==> src/rtl/pending_encoder8to3.sv <==
// pending_encoder8to3: sticky 8-line request capture with priority-encoded valid/ready output
//
// Ports:
//   clk          rising-edge clock
//   rst_n        asynchronous active-low reset
//   req_i        request pulses, one bit per line, posted into the pending register
//   out_ready_i  consumer accepts the output slot when out_valid_o is also high
//   out_valid_o  out_idx_o holds an encoded event
//   out_idx_o    index of the granted line, highest pending index first
//   pending_o    pending lines, excluding the one held in the output slot
//   drop_cnt_o   saturating count of coalesced requests (PENDING_ENCODER_DROP_CNT_EN only)
//
// Optional feature macro: PENDING_ENCODER_DROP_CNT_EN
module pending_encoder8to3 #(
  parameter int N     = 8,
  parameter int IDX_W = 3
) (
  input  logic             clk,
  input  logic             rst_n,
  input  logic [N-1:0]     req_i,
  input  logic             out_ready_i,
  output logic             out_valid_o,
  output logic [IDX_W-1:0] out_idx_o,
  output logic [N-1:0]     pending_o
`ifdef PENDING_ENCODER_DROP_CNT_EN
  ,
  output logic [7:0]       drop_cnt_o
`endif
);
  logic [N-1:0]     pend_q, pend_d, cand;
  logic             valid_q, valid_d, slot_free;
  logic [IDX_W-1:0] idx_q, idx_d, pick;
  always_comb begin
    cand      = pend_q | req_i;
    slot_free = !valid_q || out_ready_i;
    pick      = '0;
    // ascending scan: the highest set bit is the last to win
    for (int i = 0; i < N; i++)
      if (cand[i]) pick = IDX_W'(i);
    // an empty cand gives pick 0, so clearing bit 0 still yields zero
    pend_d  = slot_free ? cand & ~(N'(1) << pick) : cand;
    valid_d = slot_free ? |cand : valid_q;
    idx_d   = (slot_free && |cand) ? pick : idx_q;
  end
  always_ff @(posedge clk or negedge rst_n)
    if (!rst_n) begin
      pend_q  <= '0;
      valid_q <= 1'b0;
      idx_q   <= '0;
    end else begin
      pend_q  <= pend_d;
      valid_q <= valid_d;
      idx_q   <= idx_d;
    end
  assign out_valid_o = valid_q;
  assign out_idx_o   = idx_q;
  assign pending_o   = pend_q;
`ifdef PENDING_ENCODER_DROP_CNT_EN
  logic [7:0] drop_q, drop_d;
  logic [8:0] drop_sum;
  // a request whose line is already pending is lost; the slot's own line is not pending
  always_comb begin
    drop_sum = {1'b0, drop_q} + 9'($countones(req_i & pend_q));
    drop_d   = drop_sum[8] ? 8'hFF : drop_sum[7:0];
  end
  always_ff @(posedge clk or negedge rst_n)
    if (!rst_n) drop_q <= '0;
    else        drop_q <= drop_d;
  assign drop_cnt_o = drop_q;
`endif
endmodule

==> config.mk <==
export PLATFORM = asap7
export DESIGN_NAME = pending_encoder8to3
export DESIGN_NICKNAME = d
export VERILOG_FILES = /design/src/rtl/pending_encoder8to3.sv
export SDC_FILE = /design/constraint.sdc
export NUM_CORES = 1
export LEC_CHECK = 0
export ABC_AREA = 1
export BUFFER_PORTS_ARGS = -buffer_cell BUFx3_ASAP7_75t_R
export CORE_MARGIN = 1.5
export CORE_UTILIZATION = 52
export CORNER = TC
export DETAILED_ROUTE_END_ITERATION = 8
export HOLD_SLACK_MARGIN = 8.0
export PLACE_DENSITY = 0.76
export SLEW_MARGIN = 20
export SYNTH_ARGS = -nofsm -noshare
export SYNTH_HDL_FRONTEND = slang
export SYNTH_SLANG_ARGS = --single-unit
==> constraint.sdc <==
# times in ps, capacitances in fF
create_clock -name clk -period 230 [get_ports clk]
set_input_delay 23 -clock clk [delete_from_list [all_inputs] [get_ports clk]]
set_output_delay 23 -clock clk [all_outputs]
set_load 0.5 [all_outputs]
==> results of run 1 <==
==> per-layer routing <==
layer	vias to the layer above	routed length (µm)	track usage
M3	36	88	0.0870
M6	0	0	0
M5	0	12	0.0237
M4	16	19	0.0219
M1	306	-	-
M2	365	62	0.0786
M7	-	0	0
==> power by group <==
group          switching, W  leakage (nW)  internal, W
registers        0.00000110          2.39    0.0000551
clock network     0.0000179         0.205    0.0000135
logic             0.0000147          9.66    0.0000117
total             0.0000338          12.3    0.0000802
==> cells by family after synthesis <==
logic type,synth area share
DFF,0.409
buffers and inverters,0.101
and+or+nand+nor,0.297
AOI/OAI and AO/OA,0.189
other,0.00394
==> critical path: stages (launching register included) <==
cell         delay [ps]
DFFASRHQNx1          74
INVx4                15
NOR2x2               17
NAND2x2              22
OAI21x1              22
AND2x4               27
OAI21x1              11
==> metrics by stage <==
step                 util  hold slack (ps)  power (W)  std cells
global route        0.759             8.36   0.000118        151
floorplan               -             1.84  0.0000716         89
CTS                 0.759             8.19   0.000115        151
detailed placement  0.733             23.0  0.0000832        144
global placement    0.733             22.5  0.0000829        144
finish              0.759             7.87   0.000114        151
==> final cells by class <==
cell class,count,share of cell area
Inverter,21,0.0746
Tie cell,12,0.0349
Multi-Input combinational cell,44,0.359
Tap cell,32,0.0620
Timing Repair Buffer,27,0.153
Sequential cell,12,0.302
Clock buffer,3,0.0145
==> sequential cells by signal, summed over array words and instances (netlist names) <==
register	cells
out_idx_o	3
pending_o	8
out_valid_o	1
==> worst min-delay path by stage <==
stage | slack (ps) | endpoint | start
after global placement | 22 | pending_o[7] | rst_n
final | 8 | pending_o[2] | req_i[2]
after floorplan | 2 | out_idx_o[0] | rst_n
after global routing | 8 | pending_o[2] | req_i[2]
after detailed placement | 23 | pending_o[7] | rst_n
after CTS | 8 | pending_o[2] | req_i[2]
==> repair_timing <==
| item | 4_1_cts | 5_1_grt |
|---|---|---|
| hold buffers | 4 | 0 |
| endpoints found under the hold margin | 14 | 0 |
| endpoints found under the setup margin | 0 | 0 |
| setup buffers | 0 | 0 |
==> cell usage in the layout (no fill, tap or decap) <==
cell / n
INVx2: 5
TIEHIx1: 12
INVx1: 12
NAND3x1: 2
BUFx2: 7
NAND2x1: 4
OR2x6: 1
OR4x1: 1
AND2x4: 2
NAND2x2: 3
AOI21x1: 9
DFFASRHQNx1: 12
OAI21x1: 7
INVx4: 1
BUFx3: 23
NOR2x2: 7
NOR3x1: 1
OA21x2: 1
NOR2x1: 5
INVx3: 3
AO22x1: 1
==> metrics.cfg, run 1 <==
[status]
outcome=finished clean

[clock_network]
cts_tree=done
post_cts_resized=0
cts_root_buffer=BUFx2
htreeDepth=1
cts-buffers-inserted=3
path_clk_slew_ps=20
cts_buffer_depth=2
cts.sinks=12
clk-insertion-delay-late_ps=39

[synth]
yosys-top-cells-count=DFFASRHQNx1 (12), INVx1 (12), AOI21x1 (9)
synthArstFlopShare=1.00
ys.flop_type=DFFASRHQNx1
synthesis.instances=78
synth-seq-cells=12
yosysWarnings=1
syn_area_um2=11.1
synth_top_area_share=0.409
synth.area.top_cells=DFFASRHQNx1 (41%), AOI21x1 (9.4%), NOR2x2 (9.2%)
yosysTopAreaCell=DFFASRHQNx1
yosysSeqAreaShare=0.409
ys_types=19
syn_area_per_cell_um2=0.142

[detailed_routing]
finalWirelength_um=182
drt_iter0_markers=25
wire_per_inst_um=1.21
drc=0
vias=723
ant_nets=0
via_per_inst=4.79
first_pass_iters=3

[place]
gp_congestion=0.494
place_ws_ps=18.7
io_buffers=22
placed_area_um2=14.5
dp_hpwl_um=165

[timing]
slew_headroom=0.835
setup_ws_ps=23.1
finalCritPeriodShare=0.900
skew_ps=2.35
rsz0062_at_grt=false
setup_viol=0
slew_violations=0
fmax_ghz=4.83
tns_ps=0
worst_slew_pin_slew_ps=52.7
hold_viol_final=0
period_needed_ps=207

[global_routing]
grt_pass1_wl_um=318
grt_pass1_vias=733
grt-ovfl-total=0
grt_util_all_layers=0.0430
grt_max_degree=13

[worst_setup_path]
crit_type=flop to flop
critical_path.startpoint=pending_o[3]
crit_end=out_idx_o[1]
end_kind=flop
regToRegEndpoint=out_idx_o[1]
path_max_fanout=4
cp-start-kind=flop
rrSetupSlack_ps=23
reg2reg_depth=6
crit_required_ps=254
r2r_start=pending_o[3]
critPathArrivalTime_ps=230

[finish]
layout-drive-gt1-share=0.445
seqCellArea_um2=4.55
fillers=115
multi_input_area_um2=5.39
area_growth_pct=35.4
antenna_cells=0
fin_nets=132
stdcell_area_um2=15.0

[power_and_ir_drop]
p_leak_nw=12.3
powerDensity_mw_per_mm2=7580
peakVddDrop_mv=2.92

[job]
cap_violations=0

[die]
initial_utilization=0.560
dieArea_um2=58.1
rows=16
coreArea_um2=19.8
chipWidth_um=7.62
die_y_um=7.62
io-pin-count=23

[hold_path]
hold_class=input port to flop
worstHoldPathCells=3

Power figures use the tool's default switching activity.
==> run 2, diff against run 1 <==
--- a/config.mk
+++ b/config.mk
@@ -5,10 +5,10 @@
 export SDC_FILE = /design/constraint.sdc
 export NUM_CORES = 1
 export LEC_CHECK = 0
-export ABC_AREA = 1
+export ABC_AREA = 0
 export BUFFER_PORTS_ARGS = -buffer_cell BUFx3_ASAP7_75t_R
 export CORE_MARGIN = 1.5
-export CORE_UTILIZATION = 52
+export CORE_UTILIZATION = 50
 export CORNER = TC
 export DETAILED_ROUTE_END_ITERATION = 8
 export HOLD_SLACK_MARGIN = 8.0
==> run 2 against run 1 <==
Sequential share of layout area grew 1.7 points. Non-clock buffer count up 9. Synthesized cell count down 12%. Routed wire length grew 22%. Setup slack worse by 23 ps. Final area is 5.2% lower. Utilization grew 5.6 points. Clock skew up 0.40 ps.
==> metrics.cfg, run 2 <==
[synth]
synthArstFlopShare=1.00  ; unchanged
ys_types=17  ; -2
synth_top_area_share=0.482  ; +0.0728
yosys-top-cells-count=DFFASRHQNx1 (12), INVx1 (7), OR2x2 (7)
synthesis.instances=69  ; -12%
synth.area.top_cells=DFFASRHQNx1 (48%), OA21x2 (6.5%), OR2x2 (6.5%)
ys.flop_type=DFFASRHQNx1
synth.most_common_cell=DFFASRHQNx1
syn_area_per_cell_um2=0.137  ; -4.0%
yosysWarnings=1  ; unchanged
syn_area_um2=9.43  ; -15%
yosysSeqAreaShare=0.482  ; +0.0728
yosysTopAreaCell=DFFASRHQNx1
synth-seq-cells=12  ; unchanged

[timing]
period_needed_ps=230  ; +22.6 ps
whs_ps=8.73  ; +0.867 ps
finalCritPeriodShare=0.998  ; +0.0985
worst_slew_pin_slew_ps=54.7  ; +1.97 ps
setup_viol=0  ; unchanged
slew_violations=0  ; unchanged
fmax_ghz=4.36  ; -9.9%
hold_viol_final=0  ; unchanged
slew_headroom=0.829  ; -0.00614
rsz0062_at_grt=true
skew_ps=2.75  ; +0.398 ps

[detailed_routing]
wl_m2_um=69  ; +11%
drc=0  ; unchanged
vias=828  ; +15%
via_per_inst=5.52  ; +15%
routed-wl-m4_um=27  ; +42%
ant_nets=0  ; unchanged
first_pass_iters=2  ; -1
finalWirelength_um=222  ; +22%
route.m3.wl_um=110  ; +25%
drt_iter0_markers=7  ; -72%
wire_per_inst_um=1.48  ; +23%

[worst_setup_path]
regToRegEndpoint=pending_o[0]
reg2reg_depth=6  ; unchanged
path_max_fanout=3  ; -1
rrSetupSlack_ps=0.5  ; -23 ps
crit_required_ps=268  ; +14 ps
r2r_start=pending_o[6]
end_kind=flop
critPathArrivalTime_ps=267  ; +37 ps
cp-start-kind=flop
crit_type=flop to flop

[die]
coreArea_um2=17.5  ; -12%
initial_utilization=0.539  ; -0.0211
chipWidth_um=7.34  ; -3.7%
io-pin-count=23  ; unchanged
die_y_um=7.34  ; -3.7%
rows=15  ; -1
dieArea_um2=53.9  ; -7.2%

[power_and_ir_drop]
powerDensity_mw_per_mm2=9140  ; +21%
p_leak_nw=13.2  ; +7.8%
peakVddDrop_mv=3.21  ; +9.8%

[job]
cap_violations=0  ; unchanged

[clock_network]
cts_root_buffer=BUFx2
cts-buffers-inserted=3  ; unchanged
htreeDepth=1  ; unchanged
cts_buffer_depth=2  ; unchanged
cts_tree=done
post_cts_resized=0  ; unchanged
cts.sinks=12  ; unchanged
path_clk_slew_ps=24  ; +4 ps
clk-insertion-delay-late_ps=42  ; +2 ps

[global_routing]
grt_max_degree=13  ; unchanged
grt-ovfl-total=0  ; unchanged
grt_pass1_wl_um=335  ; +5.3%
grt_pass1_vias=797  ; +8.7%
grt_util_all_layers=0.0504  ; +0.00739

[status]
outcome=finished clean

[finish]
layout_commonest_cell=BUFx3
fillers=104  ; -9.6%
area_growth_pct=51.2
layout-drive-gt1-share=0.567  ; +0.121
final_cell_mix=BUFx3 (31), DFFASRHQNx1 (12), TIEHIx1 (12), BUFx2 (8)
fin_nets=132  ; unchanged
antenna_cells=0  ; unchanged
fin_cells=150  ; -0.66%
largest_reg_flops=8  ; unchanged

[hold_path]
hold_class=input port to async pin

[place]
dp_cells=135  ; -6.3%
dp_hpwl_um=170  ; +3.4%
io_buffers=22  ; unchanged
gp_congestion=0.508  ; +2.9%

[run 2: cell count changes after synthesis, sizes merged, moves of 6 or more]
cell	delta
AO21	+6
AOI21	-8
INV	-6
NOR2	-8
OAI21	-6
OR2	+6
[run 2: timing repair]
| item | CTS | global route |
|---|---|---|
| pin swaps | 2 | 10 |
| setup buffers | 1 | 5 |
| hold endpoints to repair | 15 | 0 |
| setup endpoints to repair | 2 | 2 |
| hold buffers | 5 | 0 |
[run 2: through the flow]
| stage | TNS [ps] | util | cell area (µm²) | power [W] | setup slack (ps) |
|---|---|---|---|---|---|
| after floorplan | 0 | - | 9.91 | 0.0000688 | 3.61 |
| after global placement | 0 | 0.742 | 13.0 | 0.0000788 | 7.43 |
| after detailed placement | 0 | 0.742 | 13.0 | 0.0000791 | 4.58 |
| after CTS | 0 | 0.790 | 13.8 | 0.000128 | 1.52 |
| after global routing | -10.7 | 0.815 | 14.3 | 0.000133 | -3.44 |
| final | 0 | 0.815 | 14.3 | 0.000130 | 0.453 |
[run 2: area by class of cell]
class / instances / area [µm²] / share of cell area
Clock buffer: 4 / 0.394 / 0.0276
Inverter: 15 / 0.802 / 0.0562
Multi-Input combinational cell: 41 / 4.04 / 0.283
Sequential cell: 12 / 4.55 / 0.319
Tap cell: 30 / 0.875 / 0.0613
Tie cell: 12 / 0.525 / 0.0368
Timing Repair Buffer: 36 / 3.08 / 0.216
[run 2: worst max-delay path: stages, from the launching register on]
cell and delay [ps]:
DFFASRHQNx1 64, INVx3 11, OR4x1 44, BUFx3 23, OR3x1 30, OR2x2 27, OA22x2 26
[run 2: worst max path at each step]
stage / startpoint / to / slack [ps] / cells after the start
after floorplan: pending_o[2] / out_idx_o[1] / 4 / 5
after global placement: pending_o[6] / out_idx_o[1] / 7 / 5
after detailed placement: pending_o[6] / out_idx_o[1] / 5 / 5
after CTS: pending_o[6] / out_idx_o[1] / 2 / 5
after global routing: pending_o[3] / out_idx_o[0] / -3 / 5
final: pending_o[6] / pending_o[0] / 0.5 / 6
[run 2: logic make-up (layout without fill, tap and decap cells)]
logic type | after synthesis | after routing | share of synthesized area
DFF | 12 | 12 | 0.482
AOI/OAI and AO/OA | 19 | 19 | 0.216
other | 1 | 12 | 0.00464
buffers and inverters | 15 | 55 | 0.0850
and+or+nand+nor | 22 | 22 | 0.212
[run 2: where the power goes]
part | internal [W] | switching [W]
registers | 0.0000549 | 0.000000962
clock network | 0.0000278 | 0.0000214
logic | 0.0000137 | 0.0000115
[run 2: layer usage]
| layer | GRT usage | share of wire | up-vias |
|---|---|---|---|
| M1 | - | - | 316 |
| M2 | 0.0854 | 0.31 | 433 |
| M3 | 0.106 | 0.50 | 60 |
| M4 | 0.0273 | 0.12 | 19 |
| M5 | 0.0278 | 0.068 | 0 |
| M6 | 0 | 0 | 0 |
| M7 | 0 | 0 | - |
==> run 3, diff against run 2 <==
--- a/config.mk
+++ b/config.mk
@@ -8,11 +8,11 @@
 export ABC_AREA = 0
 export BUFFER_PORTS_ARGS = -buffer_cell BUFx3_ASAP7_75t_R
 export CORE_MARGIN = 1.5
-export CORE_UTILIZATION = 50
+export CORE_UTILIZATION = 35
 export CORNER = TC
 export DETAILED_ROUTE_END_ITERATION = 8
 export HOLD_SLACK_MARGIN = 8.0
-export PLACE_DENSITY = 0.76
+export PLACE_DENSITY = 0.56
 export SLEW_MARGIN = 20
 export SYNTH_ARGS = -nofsm -noshare
 export SYNTH_HDL_FRONTEND = slang
==> run 3 against run 2 <==
Non-clock buffer count decreased by 2. Sequential share of layout area increased by 0.40 points. Clock-buffer cell count is 1 lower. Register-to-register slack improved by 2 ps. Setup slack better by 1.8 ps. Flip-flop and latch count did not move. Clock power fell by 33%. Die area grew 24%. Fmax increased by 0.79%. Final area shrank 1.2%.
==> metrics.cfg, run 3 (synthesis gave the netlist of run 2 again) <==
[status]
outcome=finished clean

[finish]
final_cell_mix=BUFx3 (29), DFFASRHQNx1 (12), TIEHIx1 (12), BUFx2 (8)
largest_reg_flops=8  ; unchanged
layout_commonest_cell=BUFx3
stdcell_area_um2=14.1  ; -1.2%
fin_cells=153  ; +2.0%
antenna_cells=0  ; unchanged
area_growth_pct=49.3
layout-drive-gt1-share=0.556  ; -0.0111
fin_nets=130  ; -1.5%

[detailed_routing]
ant_nets=0  ; unchanged
finalWirelength_um=212  ; -4.5%
wire_per_inst_um=1.39  ; -6.4%
via_per_inst=4.85  ; -12%
first_pass_iters=2  ; unchanged
vias=742  ; -10%
drt_iter0_markers=16  ; +9
drc=0  ; unchanged

[global_routing]
grt-ovfl-total=0  ; unchanged
grt_pass1_wl_um=339  ; +1.2%
top_usage_layer=M2
grt_max_degree=13  ; unchanged
use_m2=0.0857  ; +0.000321
m3_usage=0.0727  ; -0.0333
grt_use_m4=0.0218  ; -0.00554
grt_util_all_layers=0.0408  ; -0.00957
grt_pass1_vias=733  ; -8.0%

[worst_setup_path]
regToRegEndpoint=out_idx_o[0]
cp_slowest_stage_delay_ps=65  ; about the same
cpMostUsedCell=OR4x1
rrSetupSlack_ps=2  ; +2 ps
path_max_fanout=4  ; +1
crit_required_ps=257  ; -11 ps
critPathSlowestCell=DFFASRHQNx1
critical_path.startpoint=pending_o[6]
cp_cell_sequence=INVx3 > OR4x1 > OR4x1 > NAND2x1 > OA21x2
end_kind=flop
cp-start-kind=flop
critPathArrivalTime_ps=254  ; -13 ps
reg2reg_depth=5  ; -1
crit_type=flop to flop
r2r_start=pending_o[6]
crit_end=out_idx_o[0]

[place]
placed_area_um2=13.3  ; +2.7%
dp_hpwl_um=173  ; +1.6%
place_ws_ps=5.26  ; +0.686 ps
gp_congestion=0.506  ; -0.39%
dp_cells=143  ; +5.9%
io_buffers=22  ; unchanged

[timing]
period_needed_ps=228  ; -1.79 ps
rsz0062_at_grt=true
finalCritPeriodShare=0.990  ; -0.00780
skew_ps=2.60  ; -0.148 ps
slew_violations=0  ; unchanged
setup_viol=0  ; unchanged
worst_slew_pin_slew_ps=53.2  ; -1.48 ps
setup_ws_ps=2.25  ; +1.79 ps
slew_headroom=0.834  ; +0.00462
fmax_ghz=4.39  ; +0.79%
hold_viol_final=0  ; unchanged

[clock_network]
htreeDepth=1  ; unchanged
cts_tree=done
clk-insertion-delay-late_ps=41  ; about the same
cts.sinks=12  ; unchanged
cts_root_buffer=BUFx2
cts-buffers-inserted=3  ; unchanged
cts_buffer_depth=2  ; unchanged
path_clk_slew_ps=22  ; -2 ps

[die]
rows=18  ; +3
coreArea_um2=24.9  ; +43%
die_y_um=8.19  ; +12%
io-pin-count=23  ; unchanged
dieArea_um2=67.1  ; +24%
initial_utilization=0.378  ; -0.161
chipWidth_um=8.19  ; +12%

[power_and_ir_drop]
powerDensity_mw_per_mm2=8010  ; -12%
power.total_w=0.000113  ; -13%
p_leak_nw=12.7  ; -4.2%
peakVddDrop_mv=3.35  ; +4.6%

[job]
cap_violations=0  ; unchanged

[hold_path]
hold_class=input port to async pin

## run 3: worst min path at each step
stage	endpoint	slack, ps	depth (start not counted)
global route	out_idx_o[1]	9	3
CTS	pending_o[5]	11	3
floorplan	out_idx_o[0]	2	0
finish	out_idx_o[1]	9	3
global placement	out_idx_o[1]	23	1
detailed placement	out_idx_o[1]	23	1
## run 3: area by class of cell
type                       instances  area [µm²]
tap                               36        1.05
tie                               12       0.525
sequential                        12        4.55
timing repair buffer              34        2.90
multi-input combinational         41        4.04
fill                             162        10.8
clock buffer                       3       0.219
inverter                          15       0.802
## run 3: power by group
group	internal, W	total [W]	leakage (nW)	switching [W]
Sequential	0.0000550	0.0000560	2.41	0.000000995
Clock	0.0000135	0.0000329	0.205	0.0000194
Combinational	0.0000130	0.0000239	10.0	0.0000109
## run 3: worst max-delay path: cells and delay by family, from the launching register on
kind,cells,cell delay [ps]
AND/OR/NAND/NOR,3,114
AO/OA/AOI/OAI,1,24
buffers and inverters,1,10
flip-flops,1,65
## run 3: metrics by stage
stage                     utilization  setup TNS (ps)  hold WS (ps)
after global placement          0.535               0          23.2
after detailed placement        0.535               0          23.4
after floorplan                     -               0          1.84
after global routing            0.565           -3.91          9.21
final                           0.565               0          9.24
after CTS                       0.558               0          10.7
## run 3: layer usage
metal	wire length, µm	vias up
M1	-	311
M2	90	384
M3	91	30
M4	17	17
M5	12	0
M6	0	0
M7	0	-
## run 3: timing repair
action | 4_1_cts | 5_1_grt
hold buffers | 5 | 0
setup endpoints to repair | 0 | 2
gates resized for setup | 0 | 0
setup buffers | 0 | 2
hold endpoints to repair | 15 | 0
